`src/rtl/seg_scroller.sv`:
```
// Scrolling 7-segment message display: steps a fixed symbol sequence through a
// window of DIGITS multiplexed digits, auto-scrolled at two rates or single-stepped.
module seg_scroller #(
  parameter int DIGITS   = 4,
  parameter int SEQ_LEN  = 15,
  parameter int DIV_SLOW = 50_000_000,
  parameter int DIV_FAST = 5_000_000,
  parameter int DIV_SCAN = 50_000
) (
  input  logic              clk,
  input  logic              rst,
  input  logic              sel,
  input  logic              run,
  input  logic              dir,
  input  logic              step,
  output logic [6:0]        seg,
  output logic [DIGITS-1:0] an,
  output logic [3:0]        pos
);

  localparam int RATE_MAX = (DIV_SLOW > DIV_FAST) ? DIV_SLOW : DIV_FAST;
  localparam int RW       = (RATE_MAX > 1) ? $clog2(RATE_MAX) : 1;
  localparam int SW       = (DIV_SCAN > 1) ? $clog2(DIV_SCAN) : 1;
  localparam int DW       = (DIGITS > 1) ? $clog2(DIGITS) : 1;

  localparam logic [3:0]    LAST_POS   = 4'(SEQ_LEN - 1);
  localparam logic [SW-1:0] SCAN_LAST  = SW'(DIV_SCAN - 1);
  localparam logic [DW-1:0] DIGIT_LAST = DW'(DIGITS - 1);

  logic [RW-1:0]     rate_cnt;
  logic [RW-1:0]     rate_last;
  logic [SW-1:0]     scan_cnt;
  logic [DW-1:0]     d;
  logic              sel_q;
  logic              step_q;
  logic              sel_chg;
  logic              tick;
  logic              step_evt;
  logic              advance;
  logic              scan_wrap;
  logic [3:0]        pos_next;
  logic [DIGITS-1:0] an_next;
  logic [6:0]        seg_next;

  function automatic logic [3:0] rom_sym(input logic [3:0] idx);
    case (idx)
      4'd0:    return 4'h0;
      4'd1:    return 4'h2;
      4'd2:    return 4'h0;
      4'd3:    return 4'h9;
      4'd4:    return 4'h8;
      4'd5:    return 4'h0;
      4'd6:    return 4'h2;
      4'd7:    return 4'h1;
      4'd8:    return 4'h1;
      4'd9:    return 4'h5;
      4'd10:   return 4'hE;
      4'd11:   return 4'hD;
      4'd12:   return 4'hC;
      4'd13:   return 4'hB;
      4'd14:   return 4'hA;
      default: return 4'h0;
    endcase
  endfunction

  // Active-low {g,f,e,d,c,b,a}.
  function automatic logic [6:0] hex7(input logic [3:0] h);
    case (h)
      4'h0:    return 7'b1000000;
      4'h1:    return 7'b1111001;
      4'h2:    return 7'b0100100;
      4'h3:    return 7'b0110000;
      4'h4:    return 7'b0011001;
      4'h5:    return 7'b0010010;
      4'h6:    return 7'b0000010;
      4'h7:    return 7'b1111000;
      4'h8:    return 7'b0000000;
      4'h9:    return 7'b0010000;
      4'hA:    return 7'b0001000;
      4'hB:    return 7'b0000011;
      4'hC:    return 7'b1000110;
      4'hD:    return 7'b0100001;
      4'hE:    return 7'b0000110;
      default: return 7'b0001110;
    endcase
  endfunction

  function automatic logic [3:0] window_idx(input logic [3:0] p, input logic [DW-1:0] dd);
    logic [4:0] sum;
    sum = 5'(p) + 5'(dd);
    return 4'(sum % 5'(SEQ_LEN));
  endfunction

  assign rate_last = sel ? RW'(DIV_FAST - 1) : RW'(DIV_SLOW - 1);
  assign sel_chg   = sel ^ sel_q;
  assign tick      = run & ~sel_chg & (rate_cnt == rate_last);
  assign step_evt  = step & ~step_q & ~run;
  assign advance   = tick | step_evt;
  assign scan_wrap = (scan_cnt == SCAN_LAST);

  // NOTE: every signal written in always_comb gets a default first so no latch is inferred.
  always_comb begin
    pos_next = pos;
    if (advance) begin
      if (dir) pos_next = (pos == 4'd0) ? LAST_POS : pos - 4'd1;
      else     pos_next = (pos == LAST_POS) ? 4'd0 : pos + 4'd1;
    end
  end

  always_comb begin
    an_next = '1;
    for (int i = 0; i < DIGITS; i++) an_next[i] = (d != DW'(i));
    seg_next = hex7(rom_sym(window_idx(pos, d)));
  end

  // NOTE: the edge-detect copies have no reset branch; they simply follow their inputs on
  // every clk edge, including while rst is held, so no false edge appears at release.
  always_ff @(posedge clk) begin
    sel_q  <= sel;
    step_q <= step;
  end

  // NOTE: sequential state uses non-blocking assignments so all flops update in parallel.
  always_ff @(posedge clk or posedge rst) begin
    if (rst) begin
      rate_cnt <= '0;
      scan_cnt <= '0;
      d        <= '0;
      pos      <= 4'd0;
      an       <= '1;
      seg      <= 7'h7F;
    end else begin
      if (!run || sel_chg || tick) rate_cnt <= '0;
      else                         rate_cnt <= rate_cnt + RW'(1);

      if (scan_wrap) begin
        scan_cnt <= '0;
        d        <= (d == DIGIT_LAST) ? '0 : d + DW'(1);
      end else begin
        scan_cnt <= scan_cnt + SW'(1);
      end

      pos <= pos_next;
      an  <= an_next;
      seg <= seg_next;
    end
  end

endmodule

```
`config.mk`:
```
export PLATFORM = ihp-sg13g2
export DESIGN_NAME = seg_scroller
export DESIGN_NICKNAME = d
export VERILOG_FILES = /design/src/rtl/seg_scroller.sv
export SDC_FILE = /design/constraint.sdc
export NUM_CORES = 1
export LEC_CHECK = 0
export ABC_AREA = 1
export BUFFER_PORTS_ARGS = -buffer_cell sg13g2_buf_2
export CORE_MARGIN = 35
export CORE_UTILIZATION = 30
export DETAILED_ROUTE_END_ITERATION = 10
export PLACE_DENSITY = 0.57
export SLEW_MARGIN = 0
export SYNTH_ARGS = -nofsm -noshare
export SYNTH_HDL_FRONTEND = slang
export SYNTH_SLANG_ARGS = --single-unit
```
`constraint.sdc`:
```
create_clock -name clk -period 2.5 [get_ports clk]
set_clock_uncertainty 0.1 [all_clocks]
set_input_delay 0.125 -clock clk [delete_from_list [all_inputs] [get_ports clk]]
set_output_delay 0.125 -clock clk [all_outputs]
set_load 0.005 [all_outputs]
```
==> flow_summary.yaml, run 1 <==
timing:
  hold_ws_ns: 0.03788
  rsz0062_at_grt: "no"
  clock.fmax_ghz: 0.5337
  setup_viol_count_final: 0
  setup_tns_ns: 0
  drv_fanout: 1
  worst_pin_slew_ns: 0.3988
  finalHoldViolCount: 0
  final_max_slew_viol_count: 0
  max_slew_margin_pct: 84.10
  fin_crit_ns: 1.874
  post-route-period-util_pct: 74.95
  worst_slack_ns: 0.6263
critical_path:
  cp-start-kind: "register"
  crit_arrival_ns: 1.92
  worstSetupEndpointType: "register"
  path_class: "reg2reg"
  cp_data_required_time_ns: 2.55
  critPathMaxFanout: 8
drt:
  drc_errors: 0
  via_per_inst: 5.811
  wl_metal3_um: 4290
  wl_metal2_um: 5211
  vias: 2650
  highest_layer: "Metal5"
  wl_per_cell_um: 21.10
  wirelength_um: 9622
  antenna_left: 0
  drtPass1Iterations: 4
  wl_metal4_um: 118
  drtIter0Drc: 89
grt:
  gr-total-overflow: 0
  grt_pass1_wl_um: 15620
  grt_max_degree: 17
  grt_usage_pct: 3.010
  grt_pass1_vias: 2704
  antenna_found_initial: 0
layout:
  multi_input_area_mm2: 0.002437
  fillers: 1216
  layout.cells.non_filler: 456
  seq_area_mm2: 0.002988
  diodes: 0
  final_util_pct: 36.43
  drive_gt1_share_pct: 14.91
  nets: 461
  areaGrowthSynthToFinish_pct: 18.07
logic_synthesis:
  synth_area_mm2: 0.005864
  yosys_warnings: 1
  syn_inst: 402
  yosysSeqAreaShare_pct: 50.96
  netlist_top_cells_area: "dfrbpq_1, nor2_1, inv_1, nand2_1, nor3_1"
  synth_area_leader_cell: "dfrbpq_1"
  synth_top_area_share_pct: 50.96
  avgSynthCellArea_um2: 14.59
  synth_cell_type_count: 27
  ys_ff_latch: 61
clock_tree:
  root_buffer: "buf_8"
  cts_tree: "done"
  clkLatencyLatePin_ns: 0.29
  clockBufferDepth: 2
  clk_pin_slew_worst_paths_ns: 0.03
  htreeDepth: 4
  clock_sinks: 61
  cts_buffers: 17
  cts_setup_buffers: 0
place:
  gp_congestion: 0.4843
  post-place-ws_ns: 0.6417
  dpl.hpwl_um: 7468
  portBuffers: 20
  placed_cells: 433
floorplanning:
  die_area_mm2: 0.04402
  rows: 36
  die_w_um: 209.8
  ios: 21
  start_util_pct: 30.85
  tap_cells: 0
  die_height_um: 209.8
  coreArea_mm2: 0.01901
pwr:
  p_leak_nw: 791.4
  powerDensity_mw_per_mm2: 454.7
  vdd_drop_max_uv: 7078
job:
  cap_violations: 0
outcome:
  violations: "fanout limit"
  outcome: "finished with violations"
hold_path:
  hp-class: "in2reg"
## Yosys cell counts
cell / count
nor3_2: 4
and2_1: 2
a21oi_1: 18
xor2_1: 7
nor2_1: 58
inv_1: 71
tiehi: 1
nand3_1: 21
nand4_1: 7
nor2b_1: 9
nand2_1: 48
nand2_2: 14
a22oi_1: 1
o21ai_1: 15
and3_1: 1
nor2b_2: 4
xnor2_1: 9
dfrbpq_1: 61
nor4_2: 1
a21o_1: 1
a21oi_2: 2
nand2b_1: 3
nor3_1: 27
buf_8: 1
nor2_2: 6
nor4_1: 7
buf_1: 3
## repair_timing
action	CTS	global route
resized for setup	0	0
hold buffers	3	0
endpoints found under the hold margin	3	0
## path summary, 6_finish.rpt
path / start / endpoint / slack, ns / cells past startpoint
worst max-delay path: pos[1] / seg[4] / 0.63 / 13
worst min-delay path: dir / pos[3] / 0.04 / 4
worst max register to register: pos[1] / seg[4] / 0.63 / 13
worst min register to register: scan_cnt[1] / scan_cnt[1] / 0.17 / 1
max in group asynchronous: rst / an[1] / 1.69 / 4
min in group asynchronous: rst / rate_cnt[18] / 0.14 / 2
## metrics by stage
stage | area, um^2 | power [mW]
floorplan | 5871 | 1.724
global placement | 6109 | 1.845
detailed placement | 6109 | 1.853
CTS | 6924 | 3.181
global route | 6924 | 3.288
finish | 6924 | 3.148
## logic make-up (layout without fill, tap and decap cells)
family | after synthesis | after routing | share of synthesized area, %
buffers and inverters | 75 | 128 | 7.364
other | 1 | 2 | 0.1238
flip-flops | 61 | 61 | 50.96
XOR/XNOR | 16 | 16 | 3.960
AO/OA/AOI/OAI | 37 | 37 | 6.002
AND/OR/NAND/NOR | 212 | 212 | 31.59
## area by class of cell
| class | count | area share (%) |
|---|---|---|
| multi-input cells | 265 | 35.19 |
| clock buffers | 17 | 10.82 |
| inverters | 71 | 5.582 |
| clock inverters | 3 | 0.2358 |
| flip-flops and latches | 61 | 43.16 |
| tie cells | 2 | 0.2096 |
| repair buffers | 37 | 4.796 |
## state kept, by name, indices dropped and copies added, names as in the netlist
signal,cells
rate_cnt,26
scan_cnt,16
seg,7
an,4
pos,4
d,2
sel_q,1
step_q,1
## metal layers
metal	GRT usage [%]	up-vias
Metal1	-	1424
Metal2	7.194	1188
Metal3	5.058	36
Metal4	0	2
Metal5	0	-
## report_power, final
part	internal (mW)	total, mW	switching (mW)
Combinational	0.151	0.403	0.252
Clock	0.958	1.31	0.352
Sequential	1.41	1.43	0.0260
Total	2.52	3.15	0.630
## critical path: stages (launching register included)
cell      delay [ns]
dfrbpq_1        0.27
xor2_1          0.20
a21oi_1         0.12
nand2_1         0.08
nand3_1         0.18
nand2_2         0.08
nand2_2         0.08
nand2_1         0.06
nand2_2         0.08
nand2_1         0.07
nand2_1         0.09
a21oi_2         0.13
nor2_2          0.08
o21ai_1         0.11
## placed cells by master (no fill, tap or decap), drive strengths merged, types with 7 or more instances in the layout
| cell type | Yosys | layout |
|---|---|---|
| a21oi | 20 | 20 |
| buf | 4 | 51 |
| dfrbpq | 61 | 61 |
| inv | 71 | 74 |
| nand2 | 62 | 62 |
| nand3 | 21 | 21 |
| nand4 | 7 | 7 |
| nor2 | 64 | 64 |
| nor2b | 13 | 13 |
| nor3 | 31 | 31 |
| nor4 | 8 | 8 |
| o21ai | 15 | 15 |
| xnor2 | 9 | 9 |
| xor2 | 7 | 7 |
No activity file was read; power rests on OpenSTA's default activity.
==> run 2: changes to the inputs <==
--- a/config.mk
+++ b/config.mk
@@ -5,12 +5,12 @@
 export SDC_FILE = /design/constraint.sdc
 export NUM_CORES = 1
 export LEC_CHECK = 0
-export ABC_AREA = 1
+export ABC_AREA = 0
 export BUFFER_PORTS_ARGS = -buffer_cell sg13g2_buf_2
 export CORE_MARGIN = 35
 export CORE_UTILIZATION = 30
 export DETAILED_ROUTE_END_ITERATION = 10
-export PLACE_DENSITY = 0.57
+export PLACE_DENSITY = 0.56
 export SLEW_MARGIN = 0
 export SYNTH_ARGS = -nofsm -noshare
 export SYNTH_HDL_FRONTEND = slang
==> constraint.sdc (replaced) <==
create_clock -name clk -period 1.9 [get_ports clk]
set_clock_uncertainty 0.1 [all_clocks]
set_input_delay 0.095 -clock clk [delete_from_list [all_inputs] [get_ports clk]]
set_output_delay 0.095 -clock clk [all_outputs]
set_load 0.005 [all_outputs]
==> run 2 against run 1 <==
Against the previous run:
- the flow still finishes with violations (fanout limit)
- critical endpoint is now rate_cnt[23]
- clock power grew 31%
- first-iteration DRC count grew 35%
- via count grew 8.2%
- worst hold slack gained 0.022 ns
- highest routed layer is now Metal4
- sequential cell count is the same
- sequential power grew 30%
- synthesized cell count grew 3.0%
- sequential share of layout area shrank 3.2 points
- combinational power grew 75%
- die area grew 6.1%
- largest power group unchanged
==> flow_summary.yaml, run 2 <==
job:
  cap_violations: 0
pwr:
  p_sw_share_pct: 21.10
  p_int_mw: 3.377
  pwr-share-seq_pct: 43.4
  vdd_drop_max_uv: 9836
  powerDensity_mw_per_mm2: 572.7
  power_frac_comb_pct: 16.4
  netSwitchingPower_mw: 0.9031
  pwr-share-clk_pct: 40.2
  p_leak_nw: 843.2
outcome:
  violations: "fanout limit"
  outcome: "finished with violations"
logic_synthesis:
  avgSynthCellArea_um2: 15.48
  synth_area_mm2: 0.006408
  ys_ff_latch: 61
  netlist_top_cells_area: "dfrbpq_1, nor2_1, xnor2_1, xor2_1, nand2_1"
  syn_inst: 414
  synth_area_leader_cell: "dfrbpq_1"
  yosys_warnings: 1
  yosysSeqAreaShare_pct: 46.63
  synth_common_cells: "nor2_1, dfrbpq_1, nand2_1, nand3_1, xnor2_1"
  synth_top_area_share_pct: 46.63
  ys.flop_type: "dfrbpq_1"
  synth_cell_type_count: 32
  yosys.cell_count.top_type: "nor2_1"
timing:
  hold_ws_ns: 0.05941
  max_slew_margin_pct: 81.09
  setup_tns_ns: 0
  post-route-period-util_pct: 83.93
  setup_viol_count_final: 0
  worst_slack_ns: 0.3053
  fin_crit_ns: 1.595
  clock.fmax_ghz: 0.6271
  rsz0062_at_grt: "no"
  final_max_slew_viol_count: 0
  worst_pin_slew_ns: 0.4743
  finalHoldViolCount: 0
  drv_fanout: 1
layout:
  fillers: 1320
  diodes: 0
  largest_reg_flops: 26
  nets: 479
  final_util_pct: 36.63
  fin_area_mm2: 0.007475
  regMostFlops: "rate_cnt"
  drive_gt1_share_pct: 9.283
  areaGrowthSynthToFinish_pct: 16.65
  reg_top3: "rate_cnt (26), scan_cnt (16), seg (7)"
  final_common_cell: "nor2_1"
  final_cell_mix: "nor2_1, dfrbpq_1, nand2_1"
clock_tree:
  cts_setup_buffers: 0
  clock_sinks: 61
  htreeDepth: 4
  cts_tree: "done"
  clkLatencyLatePin_ns: 0.29
  clockBufferDepth: 2
  root_buffer: "buf_8"
  clk_pin_slew_worst_paths_ns: 0.03
  cts-resized-gates: 0
  cts_buffers: 17
critical_path:
  critPathMaxStageDelay_ns: 0.25
  cp_num_buf_inv: 1
  critPathMaxFanout: 7
  worstSetupEndpointType: "register"
  slowest_stage: "nor4_2"
  cp-start-kind: "register"
  path_class: "reg2reg"
  crit_arrival_ns: 1.66
  cp_data_required_time_ns: 1.97
  critical_path.cell_chain: "and4_1 -> nand3_1 -> buf_1 -> nor4_2 -> nand4_1 -> xor2_1 -> nor2_1"
  critPathTopFamily: "simple AND/OR/NAND/NOR gates"
drt:
  wl_metal4_um: 237
  vias: 2866
  wirelength_um: 10900
  drtPass1Iterations: 4
  highest_layer: "Metal4"
  drtIter0Drc: 120
  wl_metal3_um: 4803
  antenna_left: 0
  wl_per_cell_um: 22.99
  via_per_inst: 6.046
  wl_metal2_um: 5856
  drc_errors: 0
floorplanning:
  die_w_um: 216.2
  die_height_um: 216.2
  tap_cells: 0
  die_area_mm2: 0.04672
  ios: 21
  coreArea_mm2: 0.02041
  rows: 37
  start_util_pct: 31.40
grt:
  grt_pass1_vias: 2973
  grt_max_degree: 17
  antenna_found_initial: 0
  grt_usage_pct: 3.226
  grt_pass1_wl_um: 18070
  gr-total-overflow: 0
place:
  placed_cell_area_mm2: 0.006661
  portBuffers: 20
  dpl.hpwl_um: 8412
  post-place-ws_ns: 0.2995
  gp_congestion: 0.4876
hold_path:
  hp-class: "in2async"
run 2: changes by cell type after synthesis, moves of 7 or more:
cell,previous run,this run
nand2_2,14,0
and2_1,2,13
nand2_1,48,34
buf_1,3,15
a22oi_1,1,11
nor3_1,27,13
inv_1,71,24
xnor2_1,9,26
xor2_1,7,20
nor2_1,58,65
run 2: power by group through the flow:
stage                     Combinational (mW)  Clock [mW]  Sequential, mW
after floorplan                        0.492           0            1.87
final                                  0.704        1.72            1.86
after global placement                 0.700           0            1.87
after CTS                              0.715        1.76            1.86
after global routing                   0.789        1.81            1.86
after detailed placement               0.707           0            1.87
run 2: final timing paths:
kind                        startpoint           end  depth (start not counted)  slack (ns)
max                        rate_cnt[0]  rate_cnt[23]                          7        0.31
min                                rst   rate_cnt[3]                          2        0.06
max reg2reg                rate_cnt[0]  rate_cnt[23]                          7        0.31
min reg2reg                scan_cnt[3]   scan_cnt[3]                          1        0.18
max in group asynchronous          rst  rate_cnt[13]                          4        1.16
min in group clk                   dir        pos[3]                          4        0.07
run 2: cells by family (layout without fill, tap and decap cells):
group                     count (synthesis)  count (layout)  share of synthesized area (%)
xor gates and xnor gates                 46              46                          10.42
muxes                                     5               5                          1.416
and+or+nand+nor                         201             201                          27.21
DFF                                      61              61                          46.63
AOI/OAI and AO/OA                        56              56                          8.997
other                                     1               2                         0.1133
buffers and inverters                    44             103                          5.210
run 2: area by class of cell:
type	count	area (um^2)	area share (%)
multi-input cells	308	3079	41.19
flip-flops and latches	61	2988	39.98
clock buffers	17	749.3	10.02
repair buffers	59	497.1	6.650
inverters	24	130.6	1.748
clock inverters	3	16.33	0.2184
tie cells	2	14.52	0.1942
run 2: metal layers:
layer   up-vias  global-route usage, %
Metal5        -                      0
Metal4        0                      0
Metal2     1256                  7.908
Metal3       49                  5.259
Metal1     1561                      -
run 2: repair_timing:
action                                 in CTS  in global routing
endpoints found under the hold margin       3                  0
hold buffers                                3                  0
setup endpoints to repair                   0                  0
run 2: stage by stage:
stage	power, mW	instances
floorplan	2.358	415
global placement	2.571	451
detailed placement	2.579	451
CTS	4.331	474
global route	4.463	474
finish	4.281	474
run 2: worst reg2reg max path, stage by stage (launching register included):
cell and delay (ns):
dfrbpq_1 0.23, and4_1 0.20, nand3_1 0.12, buf_1 0.17, nor4_2 0.25, nand4_1 0.20
xor2_1 0.13, nor2_1 0.06
